--- src/rtl/mux_nx1_pipe_if.sv ---
// Handshake bundle for mux_nx1_pipe: upstream beat and select, flush,
// and the registered downstream result.
interface mux_nx1_pipe_if #(
  parameter int unsigned WIDTH = 32,
  parameter int unsigned N_IN  = 4
);
  localparam int unsigned SEL_W = (N_IN > 1) ? $clog2(N_IN) : 1;

  logic [N_IN*WIDTH-1:0] in_data;
  logic [SEL_W-1:0]      in_sel;
  logic                  in_valid;
  logic                  in_ready;
  logic                  flush;
  logic [WIDTH-1:0]      out_data;
  logic [SEL_W-1:0]      out_sel;
  logic                  sel_err;
  logic                  out_valid;
  logic                  out_ready;

  // Upstream/downstream environment side.
  modport master (
    output in_data, in_sel, in_valid, flush, out_ready,
    input  in_ready, out_data, out_sel, sel_err, out_valid
  );

  // Selector side.
  modport slave (
    input  in_data, in_sel, in_valid, flush, out_ready,
    output in_ready, out_data, out_sel, sel_err, out_valid
  );
endinterface

--- src/rtl/mux_nx1_pipe.sv ---
// N-input selector with a registered output entry and a 1-entry skid buffer.
// in_ready depends only on registered state (and rst), never on out_ready.
module mux_nx1_pipe #(
  parameter int unsigned WIDTH = 32,
  parameter int unsigned N_IN  = 4
) (
  input logic           clk,
  input logic           rst,
  mux_nx1_pipe_if.slave bus
);
  localparam int unsigned SEL_W = (N_IN > 1) ? $clog2(N_IN) : 1;

  logic [WIDTH-1:0] main_data_q, main_data_d;
  logic [SEL_W-1:0] main_sel_q,  main_sel_d;
  logic             main_err_q,  main_err_d;
  logic             main_valid_q, main_valid_d;
  logic [WIDTH-1:0] skid_data_q, skid_data_d;
  logic [SEL_W-1:0] skid_sel_q,  skid_sel_d;
  logic             skid_err_q,  skid_err_d;
  logic             skid_valid_q, skid_valid_d;

  logic [WIDTH-1:0] beat_data;
  logic             beat_err;
  logic             in_ready;
  logic             accept;
  logic             pop;

  assign in_ready = !rst && !skid_valid_q;
  assign accept   = bus.in_valid && in_ready && !bus.flush;
  assign pop      = main_valid_q && bus.out_ready;

  // Select the incoming beat; unused select codes yield zero data with err set.
  always_comb begin
    beat_data = '0;
    beat_err  = 1'b1;
    for (int unsigned k = 0; k < N_IN; k++) begin
      if (bus.in_sel == SEL_W'(k)) begin
        beat_data = bus.in_data[k*WIDTH +: WIDTH];
        beat_err  = 1'b0;
      end
    end
  end

  // Next-state for main/skid entries: flush first, then refill main from skid
  // before taking a new beat so ordering stays strictly FIFO.
  always_comb begin
    main_data_d  = main_data_q;
    main_sel_d   = main_sel_q;
    main_err_d   = main_err_q;
    main_valid_d = main_valid_q;
    skid_data_d  = skid_data_q;
    skid_sel_d   = skid_sel_q;
    skid_err_d   = skid_err_q;
    skid_valid_d = skid_valid_q;
    if (bus.flush) begin
      main_valid_d = 1'b0;
      skid_valid_d = 1'b0;
    end else if (!main_valid_q || pop) begin
      if (skid_valid_q) begin
        main_data_d  = skid_data_q;
        main_sel_d   = skid_sel_q;
        main_err_d   = skid_err_q;
        main_valid_d = 1'b1;
        skid_valid_d = 1'b0;
      end else if (accept) begin
        main_data_d  = beat_data;
        main_sel_d   = bus.in_sel;
        main_err_d   = beat_err;
        main_valid_d = 1'b1;
      end else begin
        main_valid_d = 1'b0;
      end
    end else if (accept) begin
      // Main is stalled; park the beat in skid, which closes in_ready.
      skid_data_d  = beat_data;
      skid_sel_d   = bus.in_sel;
      skid_err_d   = beat_err;
      skid_valid_d = 1'b1;
    end
  end

  // State registers with synchronous reset.
  always_ff @(posedge clk) begin
    if (rst) begin
      main_data_q  <= '0;
      main_sel_q   <= '0;
      main_err_q   <= 1'b0;
      main_valid_q <= 1'b0;
      skid_data_q  <= '0;
      skid_sel_q   <= '0;
      skid_err_q   <= 1'b0;
      skid_valid_q <= 1'b0;
    end else begin
      main_data_q  <= main_data_d;
      main_sel_q   <= main_sel_d;
      main_err_q   <= main_err_d;
      main_valid_q <= main_valid_d;
      skid_data_q  <= skid_data_d;
      skid_sel_q   <= skid_sel_d;
      skid_err_q   <= skid_err_d;
      skid_valid_q <= skid_valid_d;
    end
  end

  // Outputs come straight from the main entry.
  always_comb begin
    bus.in_ready  = in_ready;
    bus.out_data  = main_data_q;
    bus.out_sel   = main_sel_q;
    bus.sel_err   = main_err_q;
    bus.out_valid = main_valid_q;
  end
endmodule

--- src/flat_wrapper.sv ---
// flat-port wrapper written by rule: the top's interface ports become plain ports
module mux_nx1_pipe_flat 
#(
  parameter int unsigned WIDTH = 32,
  parameter int unsigned N_IN  = 4
)
  (clk, rst, bus_in_data, bus_in_sel, bus_in_valid, bus_flush, bus_out_ready, bus_in_ready, bus_out_data, bus_out_sel, bus_sel_err, bus_out_valid);
  mux_nx1_pipe_if #(.WIDTH(WIDTH), .N_IN(N_IN)) bus_i ();
  input logic clk;
  input logic rst;
  input wire logic [$bits(bus_i.in_data)-1:0] bus_in_data;
  input wire logic [$bits(bus_i.in_sel)-1:0] bus_in_sel;
  input wire logic [$bits(bus_i.in_valid)-1:0] bus_in_valid;
  input wire logic [$bits(bus_i.flush)-1:0] bus_flush;
  input wire logic [$bits(bus_i.out_ready)-1:0] bus_out_ready;
  output wire logic [$bits(bus_i.in_ready)-1:0] bus_in_ready;
  output wire logic [$bits(bus_i.out_data)-1:0] bus_out_data;
  output wire logic [$bits(bus_i.out_sel)-1:0] bus_out_sel;
  output wire logic [$bits(bus_i.sel_err)-1:0] bus_sel_err;
  output wire logic [$bits(bus_i.out_valid)-1:0] bus_out_valid;
  assign bus_i.in_data = bus_in_data;
  assign bus_i.in_sel = bus_in_sel;
  assign bus_i.in_valid = bus_in_valid;
  assign bus_i.flush = bus_flush;
  assign bus_i.out_ready = bus_out_ready;
  assign bus_in_ready = bus_i.in_ready;
  assign bus_out_data = bus_i.out_data;
  assign bus_out_sel = bus_i.out_sel;
  assign bus_sel_err = bus_i.sel_err;
  assign bus_out_valid = bus_i.out_valid;
  mux_nx1_pipe #(.WIDTH(WIDTH), .N_IN(N_IN)) u_core (.clk(clk), .rst(rst), .bus(bus_i));
endmodule
--- config.mk ---
export PLATFORM = ihp-sg13g2
export DESIGN_NAME = mux_nx1_pipe_flat
export DESIGN_NICKNAME = d
export VERILOG_FILES = /design/src/rtl/mux_nx1_pipe_if.sv /design/src/rtl/mux_nx1_pipe.sv /design/src/flat_wrapper.sv
export SDC_FILE = /design/constraint.sdc
export NUM_CORES = 1
export LEC_CHECK = 0
export BUFFER_PORTS_ARGS = -buffer_cell sg13g2_buf_2
export CAP_MARGIN = 20
export CORE_MARGIN = 20
export CORE_UTILIZATION = 46
export CTS_CLUSTER_DIAMETER = 60
export DETAILED_ROUTE_END_ITERATION = 10
export HOLD_SLACK_MARGIN = 0.1
export PLACE_DENSITY = 0.79
export SYNTH_ARGS = -nofsm -noshare
export SYNTH_HDL_FRONTEND = slang
export SYNTH_SLANG_ARGS = --single-unit
--- constraint.sdc ---
create_clock -name clk -period 1 [get_ports clk]
set_clock_uncertainty 0.15 [all_clocks]
set_input_delay 0.1 -clock clk [delete_from_list [all_inputs] [get_ports clk]]
set_output_delay 0.1 -clock clk [all_outputs]
set_load 0.02 [all_outputs]
Word level (Yosys, flattened, before mapping) --
Index checks and enable logic that the tools add are counted.
Storage, ports and cells: bits in registers 72, output and inout port bits 37
Operators by class: eq/ne operators 3, multiplexer cells 16, bitwise operators 2, reduce and logical (&&, ||, !) cells 15
Operators with widths (number):
- 32-bit two-way mux | 6
- 1-bit two-way mux | 8
- 3-bit AND reduction | 2
- 2-bit == test (second input constant) | 2
- 1-bit logical AND | 4
- 1-bit zero test | 4
- 2-bit two-way mux | 2
- 3-bit OR reduction | 1
- 2-bit by 1-bit == test with 1-bit output (second input constant) | 1
- 2-bit zero test | 1
- 1-bit NOT | 2
- 2-bit nonzero test | 1
- 2-bit OR reduction | 1
- 1-bit logical OR | 1

Logic depth before layout (Yosys ltp) --
Gate-level depths: netlist of the first run.
word-level depth 7, mapped depth 7, mapped depth without buffers 4

Least setup slack after synthesis of the first run --
No wires, ideal clock.
path kind flip-flop to flip-flop, start point register u_core.main_valid_q, in the netlist u_core.bus.out_valid, end point register u_core.skid_data_q[10], setup time 0.122 ns, arrival time 0.798 ns, slack -0.070 ns, cell stages (with the launch flop) 7, buffers on the path 2, path through dfrbpq_1 nand2b_1 nor3_1 or2_1 buf_2 buf_8 o21ai_1
On the way: longest elaborated chain between the ends 4, elaborated cells between the ends (all ways) 5, classes of those cells bitwise (1); reduce/logical (4)
Ends and longest elaborated chain:
- from (decl) | RTL line mux_nx1_pipe.sv:16 | logic main_valid_q, main_valid_d;
- from (signal assigned) | RTL line mux_nx1_pipe.sv:97 | main_valid_q <= main_valid_d;
- 1-bit zero test / 1-bit logical AND (equally long branches) | RTL line mux_nx1_pipe.sv:58, mux_nx1_pipe.sv:30
- 1-bit logical OR * | RTL line mux_nx1_pipe.sv:58 | end else if (!main_valid_q || pop) begin
- 1-bit NOT (no source line) *
- 3-bit AND reduction (no source line) *
- to (signal assigned) | RTL line mux_nx1_pipe.sv:98 | skid_data_q <= skid_data_d;
- to (decl) | RTL line mux_nx1_pipe.sv:17 | logic [WIDTH-1:0] skid_data_q, skid_data_d;
Every way passes the cells marked *; elsewhere a longest branch is shown, timed or not. A chain may end at the register's enable or synchronous reset.

Worst setup path in the final report of the first run --
start point input port bus_in_valid, end point register u_core.skid_data_q[6]
On the way: longest elaborated chain between the ends 3
Ends and longest elaborated chain:
- from (decl) | RTL line flat_wrapper.sv:13 | input wire logic [$bits(bus_i.in_valid)-1:0] bus_in_valid;
- 1-bit logical AND (2 in series) | RTL line mux_nx1_pipe.sv:29 | assign accept = bus.in_valid && in_ready && !bus.flush;
- 3-bit AND reduction (no source line)
No other way between the ends.

==> results.cfg, run 1 <==
[status]
outcome = finished, violations left
failed_checks = fanout limit, setup timing

[grt]
grt_pass1_wl_um = 38060
grt_use_total_pct = 12.22
grt-ovfl-total = 0
grt_start_max_net_pins = 17
antenna_found_initial = 0
grt_pass1_vias = 4874

[detailed_routing]
wl_per_cell_um = 31.28
drcViolationCount = 0
wl_metal3_um = 9325
antenna_left = 0
drt-pass1-iter-count = 4
wl_metal2_um = 15500
routed_via_density = 5.693
num_vias = 4976
first_iter_violations = 469
metal4WireLength_um = 2512
drt-total-wl_um = 27340

[worst_hold_path]
hp-class = input pin to flip-flop

[synth]
yosys_register_bits = 70
synth_cell_types = 22
syn_avg_cell_area_um2 = 19.16
syn_inst = 395
syn_area_mm2 = 0.007568
yosys_warnings = 1
synthTopCellsByArea = dfrbpq_1, mux4_1, o21ai_1
yosysSeqAreaShare_pct = 45.31
yosysTopAreaCell = dfrbpq_1
synth_top_area_share_pct = 45.31

[clock_tree]
cts.sinks = 70
cts_tree = built
cts_max_level = 4
clockRootBuffer = buf_4
cts_buffers = 17
insertion_delay_ns = 0.33
clk_pin_slew_ns = 0.03
cts.path.max_buffers = 2

[setup_path]
crit_type = input pin to flip-flop
cp_cell_sequence = buf_2 -> buf_1 -> dlygate4sd3_1 -> nand2b_1 -> buf_2 -> nor3_2 -> or2_2 -> buf_8 -> buf_1 -> o21ai_1
required_ns = 1.03
slowest_stage = dlygate4sd3_1
crit_fanout = 5
cp-start-kind = input pin
arrival_ns = 1.27
cp-end-kind = flip-flop
cpPeakStageDelay_ns = 0.39

[floorplan]
dieArea_mm2 = 0.02831
rows = 33
tap_cells = 0
initial_core_util_pct = 47.52
die_h_um = 168.3
io-pin-count = 172
die_w_um = 168.3
core_area_mm2 = 0.01593

[sta]
fin_ws_ns = -0.2354
final.setup.tns_ns = -10.93
finalCritPeriodShare_pct = 123.5
maxSlewViolCount = 0
max_freq_mhz = 809.5
rsz0062_at_grt = true
hold_viol = 0
worst_slew_margin_rel_pct = 92.45
finalSetupViolCount = 69
whs_ns = 0.01536
period_needed_ns = 1.235
worst_slew_pin_slew_ns = 0.1894
drv_fanout = 1

[pwr]
ir_drop_v = 0.005834
p_per_area_mw_per_mm2 = 555.7
power.leakage_nw = 331.2

[layout]
drive_gt1_share_pct = 34.10
final_cells = 874
final_nets = 1001
syn2layout_area_growth_pct = 75.71
nFillCells = 480
num_antenna_cells = 0
utilization_pct = 83.49

[placed_design]
port_buffers = 170
place_hpwl_um = 15350
routabilityCongestion = 0.5997
dp.cells = 700

[flow_run]
maxCapViolCount = 0
synthesized netlist by cell type:
cell	number
inv_2	1
buf_16	2
buf_1	7
buf_8	15
and2_1	4
a21oi_2	32
nand2_1	34
or2_1	2
mux4_1	32
nor3_2	3
dfrbpq_1	70
nor3_1	2
a21oi_1	37
o21ai_1	64
buf_2	5
inv_1	34
nand2b_1	5
a221oi_1	1
buf_4	7
tiehi	1
nor2_1	36
tielo	1
flip-flops by register name (all words and copies together), names as in the netlist:
| signal | flops |
|---|---|
| u_core.skid_valid_q | 1 |
| u_core.bus.out_sel | 2 |
| u_core.skid_sel_q | 2 |
| u_core.bus.out_valid | 1 |
| u_core.bus.out_data | 32 |
| u_core.skid_data_q | 32 |
metrics by stage:
step	setup slack (ns)	power (mW)	area [um2]
6_report	-0.2354	7.390	13300
5_1_grt	-0.2594	7.606	13300
4_1_cts	-0.1400	7.248	13130
3_5_place_dp	-0.1811	4.896	10310
3_3_place_gp	-0.1546	4.865	10310
2_1_floorplan	-0.03241	4.500	8217
power by group:
part | switching (mW) | internal [mW] | total [mW]
registers | 0.0337 | 3.89 | 3.93
logic | 0.543 | 0.839 | 1.38
clock network | 0.846 | 1.23 | 2.08
total | 1.42 | 5.97 | 7.39
routing by layer:
layer	track usage, %	vias to the layer above	part of all wire, %
Metal5	0	-	0.0073
Metal4	1.644	2	9.2
Metal3	14.93	305	34
Metal2	35.06	2320	57
Metal1	-	2349	-
layout make-up:
type	count	area, um2	share of cell area [%]
clock buffer	17	391.9	2.947
clock inverter	10	54.43	0.4093
inverter	35	196.0	1.474
tie	71	515.3	3.875
sequential	70	3433	25.82
multi-input combinational	252	3355	25.23
timing repair buffer	419	5352	40.25
worst max-delay path, delay by kind of cell:
family / cells / cell delay (ns)
buf+inv: 6 / 0.78
compound gates: 1 / 0.12
simple gates: 3 / 0.26
cell usage in the layout, fill, tap and decap left out, types with 2 or more instances in the layout:
master	count
buf_2	184
dlygate4sd3_1	132
tiehi	70
dfrbpq_1	68
o21ai_1	64
buf_1	60
buf_8	54
inv_1	44
a21oi_1	35
a21oi_2	34
nor2_1	33
mux4_1	32
nand2_1	26
nand2_2	8
nand2b_1	4
and2_1	4
nor3_2	4
buf_16	4
nor2_2	3
buf_4	2
dfrbpq_2	2
what timing repair did:
action,CTS,global route
setup endpoints to repair,69,69
hold endpoints to repair,70,18
pin swaps,8,9
setup buffers,12,5
gates resized for setup,18,19
hold buffers,131,1
worst paths after layout:
path	from	endpoint	slack [ns]	cells after the start
worst max-delay path	bus_in_valid	u_core.skid_data_q[6]$_SDFFE_PP0P_	-0.24	10
worst min-delay path	bus_out_ready	u_core.skid_valid_q$_SDFFE_PP0P_	0.02	5
worst max register to register	u_core.skid_valid_q$_SDFFE_PP0P_	u_core.skid_data_q[6]$_SDFFE_PP0P_	-0.21	7
worst min register to register	u_core.skid_data_q[13]$_SDFFE_PP0P_	u_core.skid_data_q[13]$_SDFFE_PP0P_	0.15	2
cells by family after synthesis:
logic type      share of synthesized area, %
mux                                    16.11
buf+inv                                11.03
simple gates                           8.919
compound gates                         18.44
other cells                           0.1918
flops                                  45.31
No activity file was read; power rests on OpenSTA's default activity.
==> inputs of run 2 (changes only) <==
==> constraint.sdc (replaced) <==
create_clock -name clk -period 1 [get_ports clk]
set_clock_uncertainty 0.15 [all_clocks]
set_input_delay 0.15 -clock clk [delete_from_list [all_inputs] [get_ports clk]]
set_output_delay 0.15 -clock clk [all_outputs]
set_load 0.02 [all_outputs]
==> run 2 against run 1 <==
The run still ends with fanout limit, setup timing unresolved; largest power group unchanged; sequential power about the same; final area down 0.42%; core utilization down 0.35 points.
==> results.cfg, run 2 (synthesis results as in run 1) <==
[floorplan]
die_h_um = 168.3
core_area_mm2 = 0.01593
initial_core_util_pct = 47.52
io-pin-count = 172
rows = 33
tap_cells = 0
die_w_um = 168.3
dieArea_mm2 = 0.02831

[setup_path]
timing.rr.end = u_core.bus.out_data[30]$_SDFFE_PP0P_
arrival_ns = 1.24
crit_fanout = 7
startpoint = u_core.skid_valid_q$_SDFFE_PP0P_
required_ns = 1.06
crit_type = flip-flop to flip-flop
cp-start-kind = flip-flop
cp-end-kind = flip-flop
reg2reg_depth = 6
rrSetupSlack_ns = -0.18
crit-reg2reg-launch = u_core.skid_valid_q$_SDFFE_PP0P_

[sta]
finalSetupViolCount = 69
worst_slew_margin_rel_pct = 92.41
finalCritPeriodShare_pct = 118.2
worst_slew_pin_slew_ns = 0.1902
drv_fanout = 1
final.setup.tns_ns = -8.339
maxSlewViolCount = 0
fin_ws_ns = -0.1816
rsz0062_at_grt = true
period_needed_ns = 1.182
max_freq_mhz = 846.3
hold_viol = 0

[status]
failed_checks = fanout limit, setup timing
outcome = finished, violations left

[layout]
regArea_mm2 = 0.003436
syn2layout_area_growth_pct = 74.97
multiInputGateArea_mm2 = 0.003453
layout_commonest_cell = buf_2
num_antenna_cells = 0
final_nets = 983
utilization_pct = 83.14
drive_gt1_share_pct = 38.44
nFillCells = 504
layout_common_cells = buf_2, dlygate4sd3_1, tiehi, dfrbpq_1

[clock_tree]
cts_tree = built
cts_buffers = 17
clk_pin_slew_ns = 0.04
cts.sinks = 70
clockRootBuffer = buf_4
cts.path.max_buffers = 2
insertion_delay_ns = 0.33
cts_max_level = 4

[placed_design]
routabilityCongestion = 0.6085
port_buffers = 170
place_hpwl_um = 15510

[pwr]
p_per_area_mw_per_mm2 = 558.0
power.leakage_nw = 327.2
ir_drop_v = 0.005445

[grt]
grt-ovfl-total = 0
grt_start_max_net_pins = 17
grt_pass1_wl_um = 37040
antenna_found_initial = 0
grt_pass1_vias = 4819
grt_use_total_pct = 11.83

[worst_hold_path]
min_path_cells = 5
min_to = u_core.bus.out_data[0]$_SDFFE_PP0P_
worstHoldStart = bus_flush
hp-class = input pin to flip-flop

[detailed_routing]
wl_metal2_um = 14630
num_vias = 4895
antenna_left = 0
routed_via_density = 5.685
first_iter_violations = 357
wl_metal3_um = 8838
drt-pass1-iter-count = 4
drt-total-wl_um = 25450
wl_per_cell_um = 29.56
metal4WireLength_um = 1984
drcViolationCount = 0

[flow_run]
maxCapViolCount = 0
==> run 2: cell types whose count changed in the layout (fill, tap and decap cells not counted), moves of 4 or more <==
cell           before  now
dlygate4sd3_1     132  108
buf_2             184  180
nand2_2             8   31
buf_4               2    6
buf_8              54   60
buf_1              60   64
nand2_1            26    3
==> run 2: how the worst max path moves through the flow <==
stage,end,slack (ns),depth (start not counted)
after floorplan,u_core.bus.out_data[25]$_SDFFE_PP0P_,-0.07,7
after detailed placement,u_core.bus.out_data[11]$_SDFFE_PP0P_,-0.51,6
after global routing,u_core.bus.out_data[17]$_SDFFE_PP0P_,-0.25,6
after CTS,u_core.bus.out_data[6]$_SDFFE_PP0P_,-0.12,6
final,u_core.bus.out_data[30]$_SDFFE_PP0P_,-0.18,6
after global placement,u_core.bus.out_data[31]$_SDFFE_PP0P_,-0.18,7
==> run 2: area by class of cell <==
class	count	area share, %
tie	71	3.891
sequential	70	25.95
inverter	35	1.452
timing repair buffer	401	38.98
clock inverter	10	0.4111
multi-input combinational	252	26.08
clock buffer	22	3.234
==> run 2: worst max-delay path, stage by stage (launching register included) <==
cell and delay (ns):
dfrbpq_2 0.21, inv_2 0.04, a221oi_1 0.18, buf_2 0.19, buf_8 0.11, o21ai_1 0.10
a21oi_2 0.08
==> run 2: through the flow <==
stage	instances	instance area [um2]	hold slack [ns]	power, mW	setup WS, ns
2_1_floorplan	464	8225	0.1125	4.501	-0.07045
3_3_place_gp	702	10200	0.1408	4.846	-0.1809
3_5_place_dp	703	10210	0.1422	4.877	-0.5125
4_1_cts	855	12900	0.08971	7.292	-0.1205
5_1_grt	861	13240	0.1005	7.620	-0.2478
6_report	861	13240	0.1083	7.388	-0.1816
==> run 2: repair_timing <==
action                     in CTS  in global routing
resized for setup              59                 47
pin swaps                      12                 18
hold endpoints to repair       54                  2
hold buffers                  106                  2
setup buffers                  15                 10
setup endpoints to repair      70                 76
==> run 2: layer usage <==
| metal | GRT usage, % | up-vias | share of wire [%] |
|---|---|---|---|
| Metal1 | - | 2322 | - |
| Metal5 | 0 | - | 0 |
| Metal3 | 14.44 | 265 | 35 |
| Metal4 | 1.128 | 0 | 7.8 |
| Metal2 | 34.42 | 2308 | 57 |
==> run 2: where the power goes <==
part | internal (mW) | switching (mW) | total (mW)
logic | 0.803 | 0.533 | 1.34
clock network | 1.29 | 0.836 | 2.13
registers | 3.89 | 0.0324 | 3.93
==> inputs of run 3 (changes only) <==
Settings changed: CORE_UTILIZATION 46 to 30, HOLD_SLACK_MARGIN 0.1 to 0.08, PLACE_DENSITY 0.79 to 0.55.
==> run 3 against run 2 <==
Clock-buffer cell count is the same; largest power group unchanged; routed wire length fell by 25%; via count fell by 22%; final area down 9.4%; maximum frequency is 1.9% higher; combinational power decreased by 22%; critical path type unchanged; critical endpoint is now u_core.skid_data_q[1]$_SDFFE_PP0P_; highest routed layer unchanged; power is 14% higher; global-route usage down 5.4 points; worst hold slack worse by 0.066 ns; the flow still finishes with violations (fanout limit, setup timing).
==> results.cfg, run 3 (synthesis results as in run 1) <==
[sta]
finalCritPeriodShare_pct = 116.0
whs_ns = 0.04240
finalSetupViolCount = 69
worst_slew_pin_slew_ns = 0.2031
drv_fanout = 1
period_needed_ns = 1.160
max_freq_mhz = 862.2
maxSlewViolCount = 0
rsz0062_at_grt = true
fin_ws_ns = -0.1598
hold_viol = 0
worst_slew_margin_rel_pct = 91.90

[setup_path]
cp_cell_sequence = buf_2 -> nand2b_2 -> nor3_2 -> buf_8 -> buf_8 -> nand2_2 -> o21ai_1
cp-end-kind = flip-flop
startpoint = u_core.skid_valid_q$_SDFFE_PP0P_
slowest_stage = dfrbpq_2
timing.rr.end = u_core.skid_data_q[1]$_SDFFE_PP0P_
cp-start-kind = flip-flop
required_ns = 1.01
rrSetupSlack_ns = -0.16
crit_type = flip-flop to flip-flop
crit_fanout = 6
cpMostUsedCell = buf_8
reg2reg_depth = 7
cpPeakStageDelay_ns = 0.19
arrival_ns = 1.17
endpoint = u_core.skid_data_q[1]$_SDFFE_PP0P_
crit-reg2reg-launch = u_core.skid_valid_q$_SDFFE_PP0P_

[placed_design]
routabilityCongestion = 0.5697
place_hpwl_um = 15470
port_buffers = 170
place_area_mm2 = 0.01031

[grt]
grt_pass1_wl_um = 28530
grt-ovfl-total = 0
grt_pass1_vias = 4150
grt_start_max_net_pins = 17
antenna_found_initial = 0
grt_use_total_pct = 6.448

[clock_tree]
clockRootBuffer = buf_8
cts.path.max_buffers = 2
cts_buffers = 17
cts_max_level = 4
hold_buffers = 6
cts.sinks = 70
insertion_delay_ns = 0.29
cts_tree = built
clk_pin_slew_ns = 0.03

[detailed_routing]
antenna_left = 0
first_iter_violations = 142
drt-pass1-iter-count = 4
wl_per_cell_um = 24.84
routed_via_density = 4.943
drcViolationCount = 0
drt-total-wl_um = 19150
num_vias = 3811

[pwr]
p_per_area_mw_per_mm2 = 704.5
ir_drop_v = 0.01081
power.leakage_nw = 887.8

[layout]
num_antenna_cells = 0
layout_commonest_cell = buf_2
final_area_mm2 = 0.01200
nFillCells = 1424
drive_gt1_share_pct = 41.76
layout_common_cells = buf_2, buf_1, tiehi, dfrbpq_1, o21ai_1
multiInputGateArea_mm2 = 0.003422
regArea_mm2 = 0.003433
syn2layout_area_growth_pct = 58.52
final_nets = 893

[floorplan]
die_w_um = 198.8
io-pin-count = 172
tap_cells = 0
rows = 41
dieArea_mm2 = 0.03953
initial_core_util_pct = 30.83
core_area_mm2 = 0.02455
die_h_um = 198.8

[flow_run]
maxCapViolCount = 0

[status]
outcome = finished, violations left
failed_checks = fanout limit, setup timing

[worst_hold_path]
hp-class = input pin to flip-flop
-- run 3: layout make-up --
class                           count  share of cell area, %
Clock buffer                       22                  6.549
Clock inverter                     10                 0.4537
Inverter                           35                  1.603
Multi-Input combinational cell    252                  28.52
Sequential cell                    70                  28.61
Tie cell                           71                  4.295
Timing Repair Buffer              311                  29.96
-- run 3: per-layer routing --
metal	GRT usage (%)	share of wire, %	wire length (um)
Metal2	15.96	56	10660
Metal5	0	0	0
Metal4	0	1.1	202
Metal3	10.44	43	8284
-- run 3: stage by stage --
stage / setup slack (ns) / total power [mW] / setup TNS, ns / std cells / util, %
floorplan: -0.07045 / 4.501 / -2.842 / 464 / -
global placement: -0.2341 / 4.885 / -12.52 / 705 / 41.99
detailed placement: -0.2515 / 4.903 / -13.03 / 705 / 41.99
CTS: -0.1845 / 8.486 / -9.811 / 763 / 47.28
global route: -0.2150 / 8.723 / -12.50 / 771 / 48.87
finish: -0.1598 / 8.451 / -8.841 / 771 / 48.87
-- run 3: how the worst min path moves through the flow --
stage / cells after the start / endpoint / start / slack [ns]
global route: 4 / u_core.skid_valid_q$_SDFFE_PP0P_ / bus_out_ready / 0.04
finish: 4 / u_core.skid_valid_q$_SDFFE_PP0P_ / bus_out_ready / 0.04
global placement: 2 / u_core.skid_data_q[19]$_SDFFE_PP0P_ / u_core.skid_data_q[19]$_SDFFE_PP0P_ / 0.14
detailed placement: 2 / u_core.skid_data_q[8]$_SDFFE_PP0P_ / u_core.skid_data_q[8]$_SDFFE_PP0P_ / 0.14
CTS: 4 / u_core.skid_valid_q$_SDFFE_PP0P_ / bus_out_ready / 0.03
floorplan: 2 / u_core.skid_sel_q[0]$_SDFFE_PP0P_ / rst / 0.11
-- run 3: where the power goes --
group,internal (mW),total (mW),switching (mW)
Sequential,3.90,3.93,0.0276
Combinational,0.588,1.04,0.448
Clock,2.48,3.49,1.01
-- run 3: critical path, delay by kind of cell (launching register included) --
kind	cells	cell delay, ns
flops	1	0.19
compound gates	1	0.05
buf+inv	3	0.31
simple gates	3	0.33
-- run 3: timing repair --
action	in CTS	in global routing
setup buffers	20	8
gates resized for setup	24	49
cloned	0	0
setup endpoints to repair	69	69
endpoints found under the hold margin	3	2
pin swaps	4	25
